===== src/rtl/ir_nec_decoder.sv =====
// ir_nec_decoder: decodes NEC infrared remote frames from a demodulated receiver
// and drives the 3-bit motion code consumed by the command transmitter.
// Optional macro NEC_CHECKSUM_EN: reject frames whose complement bytes do not match.
module ir_nec_decoder #(
  parameter int TICK_CLKS     = 2813,
  parameter int TIMEOUT_TICKS = 200,
  parameter int HOLD_TICKS    = 4000
) (
  input  logic       clk,
  input  logic       rst,
  input  logic       ir_n,
  output logic [2:0] state_control,
  output logic [7:0] cmd_code,
  output logic [7:0] addr,
  output logic       cmd_valid,
  output logic       rpt_valid,
  output logic       frame_err
);

  localparam int PRESC_W = (TICK_CLKS > 1) ? $clog2(TICK_CLKS) : 1;
  localparam int HOLD_W  = (HOLD_TICKS > 1) ? $clog2(HOLD_TICKS) : 1;
  localparam logic [PRESC_W-1:0] PRESC_LAST  = PRESC_W'(TICK_CLKS - 1);
  localparam logic [HOLD_W-1:0]  HOLD_LAST   = HOLD_W'(HOLD_TICKS - 1);
  localparam logic [7:0]         TIMEOUT_DUR = 8'(TIMEOUT_TICKS);

  typedef enum logic [2:0] {
    IDLE,
    LEAD_MARK,
    LEAD_SPACE,
    BIT_MARK,
    BIT_SPACE,
    STOP_MARK,
    RPT_MARK
  } state_t;

  logic              sync1_q, sync2_q, prev_q;
  logic              riseEdge, fallEdge, anyEdge;
  logic [PRESC_W-1:0] presc_q;
  logic              tick;
  logic [7:0]        dur_q;
  logic              isLeadMark, isLeadSpace, isRptSpace, isShort, isOneSpace;
  logic              checksumOk;
  logic              abortFrame;

  state_t            state_q, state_d;
  logic [4:0]        bitCnt_q, bitCnt_d;
  logic [31:0]       shift_q, shift_d;
  logic [2:0]        stateCtl_q, stateCtl_d;
  logic [7:0]        cmd_q, cmd_d;
  logic [7:0]        addr_q, addr_d;
  logic              cmdValid_q, cmdValid_d;
  logic              rptValid_q, rptValid_d;
  logic              frameErr_q, frameErr_d;
  logic              haveCmd_q, haveCmd_d;
  logic [HOLD_W-1:0] hold_q, hold_d;

  // Map a received command byte to a motion code; unknown commands keep the current code.
  function automatic logic [2:0] mapCmd(input logic [7:0] cmd, input logic [2:0] cur);
    case (cmd)
      8'h1C:   mapCmd = 3'b000;
      8'h08:   mapCmd = 3'b001;
      8'h5A:   mapCmd = 3'b010;
      8'h18:   mapCmd = 3'b011;
      8'h0D:   mapCmd = 3'b101;
      default: mapCmd = cur;
    endcase
  endfunction

  // Two-flop synchronizer plus a delayed copy for edge detection. Reset loads 0 so a
  // mark already in progress when reset releases never produces a falling edge.
  always_ff @(posedge clk) begin
    if (rst) begin
      sync1_q <= 1'b0;
      sync2_q <= 1'b0;
      prev_q  <= 1'b0;
    end else begin
      sync1_q <= ir_n;
      sync2_q <= sync1_q;
      prev_q  <= sync2_q;
    end
  end

  assign riseEdge = sync2_q & ~prev_q;
  assign fallEdge = ~sync2_q & prev_q;
  assign anyEdge  = riseEdge | fallEdge;
  assign tick     = (presc_q == PRESC_LAST);

  // Free-running prescaler producing one timing tick every TICK_CLKS clocks.
  always_ff @(posedge clk) begin
    if (rst) begin
      presc_q <= '0;
    end else if (tick) begin
      presc_q <= '0;
    end else begin
      presc_q <= presc_q + 1'b1;
    end
  end

  // Length of the current line level in ticks: cleared on each edge, saturating at 255.
  always_ff @(posedge clk) begin
    if (rst) begin
      dur_q <= 8'd0;
    end else if (anyEdge) begin
      dur_q <= 8'd0;
    end else if (tick && (dur_q != 8'hFF)) begin
      dur_q <= dur_q + 8'd1;
    end
  end

  assign isLeadMark  = (dur_q >= 8'd144) && (dur_q <= 8'd176);
  assign isLeadSpace = (dur_q >= 8'd72)  && (dur_q <= 8'd88);
  assign isRptSpace  = (dur_q >= 8'd36)  && (dur_q <= 8'd44);
  assign isShort     = (dur_q >= 8'd7)   && (dur_q <= 8'd13);
  assign isOneSpace  = (dur_q >= 8'd26)  && (dur_q <= 8'd34);

`ifdef NEC_CHECKSUM_EN
  assign checksumOk = (shift_q[15:8] == ~shift_q[7:0]) && (shift_q[31:24] == ~shift_q[23:16]);
`else
  logic unusedBits;
  assign checksumOk = 1'b1;
  assign unusedBits = ^{shift_q[31:24], shift_q[15:8]};
`endif

  // Frame FSM, hold timer and output updates. The hold expiry is applied first so a
  // frame or repeat accepted in the same cycle overrides it and restarts the timer.
  always_comb begin
    state_d    = state_q;
    bitCnt_d   = bitCnt_q;
    shift_d    = shift_q;
    stateCtl_d = stateCtl_q;
    cmd_d      = cmd_q;
    addr_d     = addr_q;
    haveCmd_d  = haveCmd_q;
    hold_d     = hold_q;
    cmdValid_d = 1'b0;
    rptValid_d = 1'b0;
    frameErr_d = 1'b0;
    abortFrame = 1'b0;

    if (haveCmd_q && tick) begin
      if (hold_q == HOLD_LAST) begin
        hold_d     = '0;
        haveCmd_d  = 1'b0;
        stateCtl_d = 3'b000;
      end else begin
        hold_d = hold_q + 1'b1;
      end
    end

    case (state_q)
      IDLE: begin
        if (fallEdge) state_d = LEAD_MARK;
      end
      LEAD_MARK: begin
        if (riseEdge) begin
          if (isLeadMark) state_d = LEAD_SPACE;
          else abortFrame = 1'b1;
        end
      end
      LEAD_SPACE: begin
        if (fallEdge) begin
          if (isLeadSpace) begin
            state_d  = BIT_MARK;
            bitCnt_d = 5'd0;
          end else if (isRptSpace) begin
            state_d = RPT_MARK;
          end else begin
            abortFrame = 1'b1;
          end
        end
      end
      BIT_MARK: begin
        if (riseEdge) begin
          if (isShort) state_d = BIT_SPACE;
          else abortFrame = 1'b1;
        end
      end
      BIT_SPACE: begin
        if (fallEdge) begin
          if (isShort || isOneSpace) begin
            shift_d  = {isOneSpace, shift_q[31:1]};
            bitCnt_d = bitCnt_q + 5'd1;
            state_d  = (bitCnt_q == 5'd31) ? STOP_MARK : BIT_MARK;
          end else begin
            abortFrame = 1'b1;
          end
        end
      end
      STOP_MARK: begin
        if (riseEdge) begin
          if (isShort && checksumOk) begin
            addr_d     = shift_q[7:0];
            cmd_d      = shift_q[23:16];
            stateCtl_d = mapCmd(shift_q[23:16], stateCtl_q);
            cmdValid_d = 1'b1;
            haveCmd_d  = 1'b1;
            hold_d     = '0;
            state_d    = IDLE;
          end else begin
            abortFrame = 1'b1;
          end
        end
      end
      RPT_MARK: begin
        if (riseEdge) begin
          if (isShort && haveCmd_q) begin
            rptValid_d = 1'b1;
            haveCmd_d  = 1'b1;
            hold_d     = '0;
            stateCtl_d = stateCtl_q;
            state_d    = IDLE;
          end else begin
            abortFrame = 1'b1;
          end
        end
      end
      default: state_d = IDLE;
    endcase

    if ((state_q != IDLE) && !anyEdge && (dur_q >= TIMEOUT_DUR)) abortFrame = 1'b1;

    if (abortFrame) begin
      frameErr_d = 1'b1;
      state_d    = IDLE;
    end
  end

  // State and output registers.
  always_ff @(posedge clk) begin
    if (rst) begin
      state_q    <= IDLE;
      bitCnt_q   <= 5'd0;
      shift_q    <= 32'd0;
      stateCtl_q <= 3'b000;
      cmd_q      <= 8'd0;
      addr_q     <= 8'd0;
      cmdValid_q <= 1'b0;
      rptValid_q <= 1'b0;
      frameErr_q <= 1'b0;
      haveCmd_q  <= 1'b0;
      hold_q     <= '0;
    end else begin
      state_q    <= state_d;
      bitCnt_q   <= bitCnt_d;
      shift_q    <= shift_d;
      stateCtl_q <= stateCtl_d;
      cmd_q      <= cmd_d;
      addr_q     <= addr_d;
      cmdValid_q <= cmdValid_d;
      rptValid_q <= rptValid_d;
      frameErr_q <= frameErr_d;
      haveCmd_q  <= haveCmd_d;
      hold_q     <= hold_d;
    end
  end

  assign state_control = stateCtl_q;
  assign cmd_code      = cmd_q;
  assign addr          = addr_q;
  assign cmd_valid     = cmdValid_q;
  assign rpt_valid     = rptValid_q;
  assign frame_err     = frameErr_q;

endmodule


===== config.mk =====
export PLATFORM = asap7
export DESIGN_NAME = ir_nec_decoder
export DESIGN_NICKNAME = d
export VERILOG_FILES = /design/src/rtl/ir_nec_decoder.sv
export SDC_FILE = /design/constraint.sdc
export NUM_CORES = 1
export LEC_CHECK = 0
export BUFFER_PORTS_ARGS = -buffer_cell BUFx2_ASAP7_75t_R
export CAP_MARGIN = 20
export CORE_MARGIN = 2
export CORE_UTILIZATION = 30
export CORNER = TC
export DETAILED_ROUTE_END_ITERATION = 6
export GPL_ROUTABILITY_DRIVEN = 0
export GPL_TIMING_DRIVEN = 0
export PLACE_DENSITY = 0.51
export SLEW_MARGIN = 20
export SYNTH_ARGS = -nofsm -noshare
export SYNTH_HDL_FRONTEND = slang
export SYNTH_SLANG_ARGS = --single-unit

===== constraint.sdc =====
# times in ps, capacitances in fF
create_clock -name clk -period 880 [get_ports clk]
set_input_delay 220 -clock clk [delete_from_list [all_inputs] [get_ports clk]]
set_output_delay 220 -clock clk [all_outputs]
set_load 0.5 [all_outputs]

# Word level (Yosys, flattened, before mapping)

Cells that the tools add are included.

Add/sub/neg operators: 4
$lt $le $gt $ge: 11
Equal/unequal tests: 31
Mux-type cells: 59
Bitwise operators: 8
Reduce and logical (&&, ||, !) cells: 26

Operators by type and width:

| operator              | number |
|---|---|
| $mux 12               | 6 |
| $mux 3                | 21 |
| $ne 2x2->1 const B    | 13 |
| $add 12x1->12 const B | 2 |
| $eq 12x12->1 const B  | 2 |
| $pmux 12 s2           | 1 |
| $mux 1                | 21 |
| $pmux 3 s7            | 1 |
| $mux 5                | 4 |
| $eq 8x4->1 const B    | 2 |
| $eq 8x5->1 const B    | 2 |
| $ge 8x8->1 const B    | 2 |
| $le 8x6->1 const B    | 2 |
| $ne 8x8->1 const B    | 2 |
| $pmux 3 s5            | 1 |
| $reduce_and 13->1     | 1 |
| $logic_and 1x1->1     | 10 |
| $pmux 5 s2            | 1 |
| $eq 3x3->1 const B    | 3 |
| $add 8x1->8 const B   | 1 |
| $eq 8x7->1 const B    | 1 |
| $ge 8x3->1 const B    | 1 |
| $ge 8x5->1 const B    | 1 |
| $ge 8x6->1 const B    | 1 |
| 25 further kinds      | 37 |

Flip-flop bits (word level): 98
Input bits: 3
Output and inout bits: 22
Word-level logic and storage cells: 155

# Logic depth before layout (Yosys ltp)

Gate-level depths: netlist of run 1.

Depth after elaboration: 8
Gate-level depth with buffers: 8
Mapped depth without buffers: 6

# Worst setup path before layout of run 1

No wires, ideal clock.

Path kind: input-to-reg
Start: input rst
End: register haveCmd_q
Arrival: 374.9 ps
Required time: 860.0 ps
Setup slack: 485.2 ps
Stages on the path: 5
Path through: BUFx2 INVx1 BUFx2 BUFx2 OA31x2

RTL lines:

| what                 | RTL line | source |
|---|---|---|
| start, declared      | 10       | `input logic rst,` |
| end signal, assigned | 252      | `haveCmd_q <= haveCmd_d;` |
| end, declared        | 54       | `logic haveCmd_q, haveCmd_d;` |

No word-level cell between the ends.

# Final worst setup path of run 1

Start: register stateCtl_q[2] (netlist: state_control[2])
End: output state_control[2]

RTL lines:

| what                   | RTL line | source |
|---|---|---|
| start, declared        | 48       | `logic [2:0] stateCtl_q, stateCtl_d;` |
| start signal, assigned | 246      | `stateCtl_q <= stateCtl_d;` |
| end, declared          | 12       | `output logic [2:0] state_control,` |

No word-level cell between the ends.

==> parameters.txt, run 1 <==
Parameter                              Value

Synth
  Instance count of the mapped netlist ... roughly 540
  Proportion of synthesized chip area in sequential cells ... 40.7%
  Number of synthesized register bits ... between 90 and 100
  Dominant synthesized flop cell ... DFFHQNx1
  Average cell area after synthesis ... 0.130 µm²
  Unique cell type count in the Yosys netlist ... 37
  Synthesized netlist net count ... 542
  Async set-reset flop share out of synthesis ... 0%
  Post-synthesis instance area ... between 70 and 80 µm²
  Number of warnings reported in the yosys synthesis log ... 1

Critical path
  Slack of the worst reg-to-reg path ... about 530 ps
  Required @ worst endpoint ... between 600 and 700 ps
  Critical R2R Launch ... presc_q[7]
  Critical path startpoint category ... flop
  Reg2Reg Capture Point ... hold_q[7]
  Depth of the worst register-to-register path ... 7
  CP startpoint ... state_control[2]
  Critical path start-end classification ... flop to primary output
  Endpoint kind of the worst setup timing path ... primary output
  Worst-path fanout max ... 2
  Worst setup path endpoint ... state_control[2]
  Data arrival time at the worst-slack endpoint ... roughly 160 ps

Worst hold path
  Class of the tightest hold or removal check ... flop to flop
  Worst hold path startpoint ... sync1_q

Power and ir drop
  Worst vdd ir ... ~1.0 mV
  Pleak ... approximately 77 nW
  Total power ... 217 µW
  Pwr Density ... ~2800 mW/mm²

Drt
  Mean number of vias per cell ... ~6.7
  Length of routed M3 wiring ... approximately 650 µm
  TritonRoute pass-1 iters ... 4
  Number of nets with antenna violations after routing ... 0
  Wire length per cell ... about 1.9 µm
  Routed length on M4 ... 71 µm
  Vias post-DR ... 4600
  Number of DRC violations after detailed routing ... 0
  Routed length on M2 ... ~560 µm
  Total routed wirelength ... between 1000 and 1500 µm
  Drt first-iter violations ... around 130

Global routing
  Final global-route overflow total ... 0
  Vias in the first global route ... 4442
  Overall routing resource usage ... approximately 4.3%
  Pin count of the biggest net entering global routing ... 19
  Global-route wire length before repair ... 2100 µm

STA
  Clock period minus worst slack ... approximately 380 ps
  Setup TNS ... 0 ps
  Final worst-path cycle share ... 43.4%
  Hold Vio Cnt, Final ... 0
  Setup skew after layout ... between 4 and 5 ps
  Setup violations, final ... 0
  Max-slew violations ... 0
  Slew at the pin with the worst max-slew slack ... 69.1 ps
  RSZ-0062 raised after global routing ... false
  Highest clock rate ... roughly 2.6 GHz
  Slew HR ... around 78%

Floorplan
  Die height ... 19.3 µm
  Number of core rows ... between 50 and 60
  Die Wd ... around 19 µm
  Core region area ... about 230 µm²
  Io pins ... 25
  Effective utilization at floorplan ... 30.5%
  Total die area ... between 300 and 400 µm²

CTS
  Buffer levels on the longest clock path ... 2
  Total CTS buffers ... 9
  Count of clock tree sinks ... slightly below 100
  Root buf cell ... BUFx4
  Clock transition at the registers of the reported paths ... ~31 ps
  Number of buffers inserted to repair setup after CTS ... 0
  CTS tree ... built
  Count of H-tree levels built during CTS ... 3
  Insertion delay of the later-clocked pin in the worst-skew pair ... about 70 ps
  Hold_buf cts ... 0
  Post-cts resize count ... 0

Status
  Result of the run ... completed

Place
  IO Port Bufs ... 23
  Detailed placement HPWL ... between 900 and 1000 µm

Finish
  Area delta synth->final ... 9.72%
  Final layout net count ... approximately 580
  Proportion of layout cells with a drive suffix above 1 ... 37.2%
  Antenna cell count ... 0

Run
  Max-cap violation count ... 0
==> per-stage QoR <==
stage	hold slack, ps	std cells	util, %	instance area [µm²]	setup slack, ps
after global routing	51.0	690	33.4	77.0	489
after CTS	48.6	690	33.4	77.0	493
final	48.3	690	33.4	77.0	498
after floorplan	48.8	539	-	70.2	485
after detailed placement	49.3	674	32.6	75.1	433
after global placement	49.1	674	32.6	75.1	433
==> logic make-up after synthesis <==
family	after synthesis	share of synthesized area (%)
DFF	98	40.7
xor gates and xnor gates	11	2.51
and+or+nand+nor	221	29.3
buffers and inverters	97	7.94
AOI/OAI and AO/OA	112	19.5
==> worst max-delay path, stage by stage (launching register included) <==
cell      delay, ps
DFFHQNx1         62
INVx1            13
BUFx2            19
==> cells in the mapped netlist, drive strengths merged, types with 2 or more instances <==
cell	number	share of area, %
AND5	6	1.0
NAND2	66	8.2
OR4	14	2.1
AO21	12	1.5
AND2	24	3.1
OR3	24	3.0
OA211	63	10
OA31	6	1.9
AND3	37	4.7
DFFHQN	98	41
XNOR2	3	0.69
XOR2	8	1.8
NOR3	3	0.69
OR5	7	1.2
OAI21	9	1.5
OA21	10	1.5
AND4	8	1.2
NOR2	10	1.2
AOI21	3	0.50
AOI211	2	0.50
BUF	31	3.8
AO221	3	0.62
INV	66	4.1
OR2	21	2.6
==> worst min path at each step <==
| stage | end | slack [ps] | depth (start not counted) |
|---|---|---|---|
| floorplan | sync2_q | 49 | 1 |
| global placement | sync2_q | 49 | 1 |
| detailed placement | sync2_q | 49 | 1 |
| CTS | sync2_q | 49 | 1 |
| global route | sync2_q | 51 | 1 |
| finish | sync2_q | 48 | 1 |
==> layout make-up <==
type / count / area, µm²
plain buffers: 31 / 2.67
fillers: 1070 / 153
repair buffers: 23 / 1.68
well taps: 112 / 3.27
clock inverters: 7 / 0.962
multi-input cells: 344 / 36.0
inverters: 66 / 2.90
clock buffers: 9 / 0.919
flip-flops and latches: 98 / 28.6
==> state kept, by name (all words and copies together) (netlist names), 3 cells and up <==
name and count:
state_q 3, dur_q 8, bitCnt_q 5, shift_q 32, presc_q 12, cmd_code 8
state_control 3, addr 8, hold_q 12
==> placed cells by master (no fill, tap or decap), types with 6 or more instances in the layout <==
master,Yosys,final
DFFHQNx1,98,98
BUFx2,17,40
OR4x1,13,13
NOR2x1,10,10
OR3x1,23,23
INVx1,65,65
OA211x2,63,63
OR2x2,21,21
NAND2x1,66,66
AND3x1,34,34
XOR2x2,8,8
BUFx4,0,9
OA31x2,6,6
OAI21x1,9,9
AO21x1,12,12
OR5x1,7,7
BUFx3,10,10
AND2x2,23,23
AND4x1,8,8
AND5x1,6,6
OA21x2,10,10
==> routing by layer <==
layer / global-route usage, % / vias up / part of all wire [%]
M7: 0 / - / 0
M6: 0 / 0 / 0
M5: 0.976 / 0 / 1.2
M4: 1.35 / 18 / 5.5
M3: 8.76 / 151 / 50
M2: 9.79 / 2500 / 43
M1: - / 1931 / -
==> report_power, final <==
part / leakage, nW / switching [mW] / internal [mW]
sequential: 21.5 / 0.000669 / 0.132
combinational: 53.2 / 0.00562 / 0.00387
clock: 2.02 / 0.0509 / 0.0240
total: 76.7 / 0.0572 / 0.159
Power figures use the tool's default switching activity.
==> inputs of run 2 (changes only) <==
- ABC_AREA: default -> 1
- clock period: 880 -> 370 ps (I/O delays scaled with it)
==> run 2 against run 1 <==
Sequential share of layout area down 4.4 points. Utilization grew 0.40 points. Critical path depth rose by 8. Power rose to 3.1 times the previous value. Count of clock-buffer cells in the layout is 1 higher. Setup slack worse by 450 ps. Global-route usage is 0.19 points lower. Clock power increased to 2.8 times the previous value. Via count rose by 7.4%. Sequential power grew 140%. Largest power group unchanged.
==> parameters.txt, run 2 <==
Parameter                              Value

Run
  Max-cap violation count ... 0 (unchanged)

Critical path
  Endpoint kind of the worst setup timing path ... flop (was primary output)
  Top Family by Delay on Critical Path ... simple AND/OR/NAND/NOR gates (was flip-flops)
  Slowest cell on the critical path ... DFFHQNx1 (unchanged)
  Depth of the worst register-to-register path ... 10 (was 7)
  Crit path depth ... 10 (was 2)
  CP peak stage delay ... 80 ps (was 62 ps)
  Critical path startpoint category ... flop (unchanged)
  Required @ worst endpoint ... 428 ps (was 660 ps)
  Data arrival time at the worst-slack endpoint ... 380 ps (was 162 ps)
  Critical R2R Launch ... dur_q[0] (was presc_q[7])
  Worst-path fanout max ... 10 (was 2)
  Buffering stage count on the worst path with inverters included ... 3 (was 2)
  Critical path start-end classification ... flop to flop (was flop to primary output)
  CP startpoint ... dur_q[0] (was state_control[2])
  List of cells traversed by the critical path ... NOR2x2 > INVx2 > AOI21x1 > NAND2x2 > NAND2x2 > AND3x4 > BUFx12f > BUFx12f > AOI21x1 > OA21x2 (was INVx1 > BUFx2)

Finish
  Most flops, register ... shift_q (unchanged)
  Largest regs ... shift_q x32, hold_q x12, presc_q x12 (unchanged)
  Final non-filler cell total ... 810 (was 690)
  Post-route design area ... 87.3 µm² (was 77.0 µm²)
  Proportion of layout cells with a drive suffix above 1 ... 27.2% (was 37.2%)
  Antenna cell count ... 0 (unchanged)
  Most common cell after layout, fill and taps aside ... INVx1 (was DFFHQNx1)
  Number of flip-flops in the largest register ... 32 (unchanged)
  Area delta synth->final ... 10.2% (was 9.72%)
  Commonest cells after routing, fill and taps aside ... INVx1 (118), DFFHQNx1 (98), OA21x2 (73) (was DFFHQNx1 (98), NAND2x1 (66), INVx1 (65))
  Final layout net count ... 690 (was 576)

STA
  Slew at the pin with the worst max-slew slack ... 76.7 ps (was 69.1 ps)
  Highest clock rate ... slightly above 3 GHz
  Final worst-path cycle share ... between 80% and 90%
  Hold Vio Cnt, Final ... 0 (unchanged)
  RSZ-0062 raised after global routing ... false (unchanged)
  Worst hold slack ... 37.7 ps (was 48.3 ps)
  Slew HR ... 76.0% (was 78.4%)
  Clock period minus worst slack ... about 320 ps
  Max-slew violations ... 0 (unchanged)
  Setup skew after layout ... 7.38 ps (was 4.96 ps)
  Setup violations, final ... 0 (unchanged)
  Setup TNS ... 0 ps (unchanged)

Synth
  Dominant synthesized flop cell ... DFFHQNx1 (unchanged)
  Cell types occupying the most area after synthesis ... DFFHQNx1 (36%), OA21x2 (9.4%), NAND2x1 (7.9%), AOI21x1 (7.9%), INVx1 (6.5%) (was DFFHQNx1 (41%), OA211x2 (10%), NAND2x1 (8.2%), AND3x1 (4.2%), INVx1 (4.1%))
  Synthesized netlist net count ... 655 (was 542)
  Average cell area after synthesis ... 0.122 µm² (was 0.130 µm²)
  Most numerous cell types in the synthesized netlist ... INVx1 (118), DFFHQNx1 (98), OA21x2 (73), NAND2x1 (72), NOR2x1 (58) (was DFFHQNx1 (98), NAND2x1 (66), INVx1 (65), OA211x2 (63), AND3x1 (34))
  Number of warnings reported in the yosys synthesis log ... 1 (unchanged)
  Proportion of synthesized chip area in sequential cells ... 36.1% (was 40.7%)
  Post-synthesis instance area ... 79.2 µm² (was 70.2 µm²)
  Cell accounting for the most synthesized area ... DFFHQNx1 (unchanged)
  Instance count of the mapped netlist ... 652 (was 539)
  Async set-reset flop share out of synthesis ... 0% (unchanged)
  Number of synthesized register bits ... 98 (unchanged)
  Unique cell type count in the Yosys netlist ... 33 (was 37)
  Area share of the largest cell type after synthesis ... 36.1% (was 40.7%)
  Most common cell in the netlist ... INVx1 (was DFFHQNx1)

CTS
  Clock transition at the registers of the reported paths ... 34 ps (was 31 ps)
  Hold_buf cts ... 0 (unchanged)
  Number of buffers inserted to repair setup after CTS ... 0 (unchanged)
  Buffer levels on the longest clock path ... 2 (unchanged)
  CTS tree ... built (unchanged)
  Total CTS buffers ... 9 (unchanged)
  Count of H-tree levels built during CTS ... 3 (unchanged)
  Count of clock tree sinks ... 98 (unchanged)
  Post-cts resize count ... 0 (unchanged)
  Root buf cell ... BUFx4 (unchanged)
  Insertion delay of the later-clocked pin in the worst-skew pair ... 71 ps (was 69 ps)

Global routing
  Pin count of the biggest net entering global routing ... 20 (was 19)
  Final global-route overflow total ... 0 (unchanged)
  Vias in the first global route ... 4734 (was 4442)
  Overall routing resource usage ... 4.12% (was 4.30%)
  Global-route wire length before repair ... 2260 µm (was 2100 µm)

Status
  Result of the run ... completed (unchanged)

Floorplan
  Number of core rows ... 59 (was 56)
  Io pins ... 25 (unchanged)
  Core region area ... 258 µm² (was 230 µm²)
  Total die area ... 410 µm² (was 372 µm²)
  Effective utilization at floorplan ... 30.7% (was 30.5%)
  Die height ... 20.3 µm (was 19.3 µm)
  Die Wd ... 20.3 µm (was 19.3 µm)

Power and ir drop
  Worst vdd ir ... 4.37 mV (was 1.04 mV)
  Pwr Density ... 7650 mW/mm² (was 2810 mW/mm²)
  Pleak ... 83.2 nW (was 76.7 nW)
  Total power ... 668 µW (was 217 µW)

Worst hold path
  Worst hold path depth ... 2 (was 1)
  Class of the tightest hold or removal check ... input port to flop (was flop to flop)
  Worst hold path startpoint ... ir_n (was sync1_q)

Place
  IO Port Bufs ... 24 (was 23)
  Detailed placement HPWL ... 1050 µm (was 954 µm)
  Instance area after placement ... 84.4 µm² (was 75.1 µm²)
  Post-Place Cells ... 794 (was 674)

Drt
  Routed length on M2 ... 620 µm (was 564 µm)
  Routed length on M4 ... 72 µm (was 71 µm)
  Mean number of vias per cell ... 6.10 (was 6.67)
  Length of routed M3 wiring ... 631 µm (was 647 µm)
  TritonRoute pass-1 iters ... 2 (was 4)
  Vias post-DR ... 4941 (was 4600)
  Total routed wirelength ... 1350 µm (was 1300 µm)
  Wire length per cell ... 1.67 µm (was 1.88 µm)
  Number of nets with antenna violations after routing ... 0 (unchanged)
  Number of DRC violations after detailed routing ... 0 (unchanged)
  Drt first-iter violations ... 78 (was 131)
run 2: kinds of logic after synthesis:
group           synth area share, %
compound gates                 22.8
buf+inv                        11.3
xor+xnor                      0.810
simple gates                   29.0
flops                          36.1
run 2: area by class of cell:
class	count	area, µm²
Buffer	27	3.40
Clock buffer	10	1.36
Clock inverter	6	1.53
Fill cell	1220	171
Inverter	125	5.58
Multi-Input combinational cell	402	41.7
Sequential cell	98	28.6
Tap cell	118	3.44
Timing Repair Buffer	24	1.75
run 2: worst paths after layout:
check | endpoint | slack (ps)
worst max-delay path | shift_q[22] | 48
worst min-delay path | sync1_q | 38
worst max register to register | shift_q[22] | 48
worst min register to register | sync2_q | 57
run 2: per-stage QoR:
stage / util, % / worst slack, ps
after global placement: 32.7 / 50.5
after global routing: 33.8 / 32.2
after floorplan: - / 76.9
after detailed placement: 32.7 / 52.8
after CTS: 33.8 / 48.8
final: 33.8 / 48.3
run 2: metal layers:
layer	global-route usage [%]	part of all wire (%)
M7	0	0
M3	7.75	47
M6	0	0
M5	0.931	1.9
M2	9.86	46
M4	1.50	5.3
run 2: power breakdown:
| part | internal, mW | switching (mW) |
|---|---|---|
| clock | 0.0841 | 0.128 |
| sequential | 0.319 | 0.00192 |
| combinational | 0.0470 | 0.0883 |
| total | 0.450 | 0.218 |
==> inputs of run 3 (changes only) <==
- clock period: 370 -> 330 ps (I/O delays scaled with it)
==> run 3 against run 2 <==
Register-to-register slack worse by 30 ps. Worst hold slack got worse by 10 ps. Utilization hardly changed. Sequential share of layout area barely moved. Sequential power rose by 12%. Setup slack lost 30 ps. Via count unchanged. Cell count unchanged. Critical path type unchanged.
==> parameters.txt, run 3 (same netlist as run 2, synthesis figures left out) <==
Parameter                              Value

CTS
  Count of clock tree sinks ... 98 (unchanged)
  Root buf cell ... BUFx4 (unchanged)
  Total CTS buffers ... 9 (unchanged)
  Clock transition at the registers of the reported paths ... 34 ps (about the same)
  Count of H-tree levels built during CTS ... 3 (unchanged)
  CTS tree ... built (unchanged)
  Buffer levels on the longest clock path ... 2 (unchanged)
  Hold_buf cts ... 0 (unchanged)
  Insertion delay of the later-clocked pin in the worst-skew pair ... 71 ps (about the same)

Drt
  Number of nets with antenna violations after routing ... 0 (unchanged)
  Drt first-iter violations ... 78 (unchanged)
  Wire length per cell ... 1.67 µm (unchanged)
  Total routed wirelength ... 1350 µm (unchanged)
  Vias post-DR ... 4941 (unchanged)
  Length of routed M3 wiring ... 631 µm (unchanged)
  Routed length on M4 ... 72 µm (unchanged)
  Mean number of vias per cell ... 6.10 (unchanged)
  Routed length on M2 ... 620 µm (unchanged)
  Max Used Layer ... M5 (unchanged)
  Number of DRC violations after detailed routing ... 0 (unchanged)
  TritonRoute pass-1 iters ... 2 (unchanged)

Finish
  Final core occ ... 33.8% (about the same)
  Area delta synth->final ... 10.2% (about the same)
  Final non-filler cell total ... 810 (unchanged)
  Most flops, register ... shift_q (unchanged)
  Final layout net count ... 690 (unchanged)
  Commonest cells after routing, fill and taps aside ... INVx1 (118), DFFHQNx1 (97), OA21x2 (73) (was INVx1 (118), DFFHQNx1 (98), OA21x2 (73))
  Number of flip-flops in the largest register ... 32 (unchanged)
  Most common cell after layout, fill and taps aside ... INVx1 (unchanged)
  Post-route design area ... 87.3 µm² (about the same)
  Largest regs ... shift_q x32, hold_q x12, presc_q x12 (unchanged)
  Proportion of layout cells with a drive suffix above 1 ... 27.3% (was 27.2%)
  Antenna cell count ... 0 (unchanged)

Global routing
  Overall routing resource usage ... 4.12% (unchanged)
  Vias in the first global route ... 4734 (unchanged)
  Global-route wire length before repair ... 2260 µm (unchanged)
  Final global-route overflow total ... 0 (unchanged)
  Pin count of the biggest net entering global routing ... 20 (unchanged)

Critical path
  CP peak stage delay ... 76 ps (was 80 ps)
  Data arrival time at the worst-slack endpoint ... 370 ps (was 380 ps)
  Worst-path fanout max ... 10 (unchanged)
  Reg2Reg Capture Point ... shift_q[22] (unchanged)
  List of cells traversed by the critical path ... NOR2x2 > INVx2 > AOI21x1 > NAND2x2 > NAND2x2 > AND3x4 > BUFx12f > BUFx12f > AOI21x1 > OA21x2 (unchanged)
  Critical R2R Launch ... dur_q[0] (unchanged)
  Required @ worst endpoint ... 388 ps (was 428 ps)
  Critical path start-end classification ... flop to flop (unchanged)
  Endpoint kind of the worst setup timing path ... flop (unchanged)
  Critical path startpoint category ... flop (unchanged)
  Depth of the worst register-to-register path ... 10 (unchanged)
  Slack of the worst reg-to-reg path ... 18 ps (was 48 ps)
  Slowest cell on the critical path ... DFFHQNx2 (was DFFHQNx1)

STA
  Highest clock rate ... 3.21 GHz (was 3.11 GHz)
  Final worst-path cycle share ... 94.5% (was 86.9%)
  Clock period minus worst slack ... 312 ps (was 322 ps)
  Hold Vio Cnt, Final ... 0 (unchanged)
  Slew at the pin with the worst max-slew slack ... 76.7 ps (unchanged)
  RSZ-0062 raised after global routing ... false (unchanged)
  Setup TNS ... 0 ps (unchanged)
  Max-slew violations ... 0 (unchanged)
  Setup skew after layout ... 7.38 ps (unchanged)
  Setup violations, final ... 0 (unchanged)
  Slew HR ... 76.0% (unchanged)

Worst hold path
  Worst hold path startpoint ... ir_n (unchanged)
  Worst hold path depth ... 2 (unchanged)
  Class of the tightest hold or removal check ... input port to flop (unchanged)
  Capture endpoint of the worst hold path ... sync1_q (unchanged)

Place
  Instance area after placement ... 84.4 µm² (unchanged)
  Detailed placement HPWL ... 1050 µm (unchanged)
  Post-Place Cells ... 794 (unchanged)
  IO Port Bufs ... 24 (unchanged)

Floorplan
  Die height ... 20.3 µm (unchanged)
  Effective utilization at floorplan ... 30.7% (unchanged)
  Core region area ... 258 µm² (unchanged)
  Io pins ... 25 (unchanged)
  Total die area ... 410 µm² (unchanged)
  Number of core rows ... 59 (unchanged)
  Die Wd ... 20.3 µm (unchanged)

Run
  Max-cap violation count ... 0 (unchanged)

Power and ir drop
  Worst vdd ir ... 4.90 mV (was 4.37 mV)
  Pleak ... 83.3 nW (was 83.2 nW)
  Pwr Density ... 8580 mW/mm² (was 7650 mW/mm²)

Status
  Result of the run ... completed (unchanged)
[run 3: how the worst max path moves through the flow]
stage                from          endpoint  cells past startpoint
6_report         dur_q[0]       shift_q[22]                     10
5_1_grt        presc_q[9]         hold_q[7]                     10
4_1_cts          dur_q[0]  state_control[2]                     11
3_5_place_dp     dur_q[0]  state_control[2]                     11
3_3_place_gp     dur_q[0]  state_control[2]                     11
2_1_floorplan    dur_q[0]       shift_q[18]                     10
[run 3: final cells by class]
| class | count | area (µm²) |
|---|---|---|
| buffer | 27 | 3.40 |
| clock buffer | 10 | 1.36 |
| clock inverter | 6 | 1.53 |
| fill | 1219 | 171 |
| inverter | 125 | 5.58 |
| multi-input combinational | 402 | 41.7 |
| sequential | 98 | 28.6 |
| tap | 118 | 3.44 |
| timing repair buffer | 24 | 1.75 |
[run 3: stage by stage]
step | power [mW] | setup WS (ps) | hold WS (ps)
after floorplan | 0.514 | 36.9 | 48.8
after CTS | 0.756 | 8.85 | 26.5
after global placement | 0.527 | 10.5 | 58.6
final | 0.749 | 18.2 | 27.7
after global routing | 0.775 | 2.66 | 24.0
after detailed placement | 0.528 | 12.8 | 54.0
[run 3: timing repair]
action / CTS / global route
gates resized for setup: 0 / 1
setup buffers: 0 / 0
setup endpoints to repair: 0 / 29
[run 3: worst max-delay path: cells and delay by family, from the launching register on]
family | cells | cell delay (ps)
simple gates | 4 | 101
compound gates | 3 | 53
flops | 1 | 76
buf+inv | 3 | 62
[run 3: where the power goes]
part	internal, mW	switching (mW)	total (mW)	leakage (nW)
combinational	0.0527	0.0990	0.152	59.0
clock	0.0943	0.143	0.238	2.74
sequential	0.358	0.00215	0.360	21.5
total	0.505	0.244	0.749	83.3
[run 3: routing by layer]
| layer | vias up | GRT usage, % |
|---|---|---|
| M7 | - | 0 |
| M6 | 0 | 0 |
| M5 | 0 | 0.931 |
| M4 | 28 | 1.50 |
| M3 | 124 | 7.75 |
| M2 | 2664 | 9.86 |
| M1 | 2125 | - |
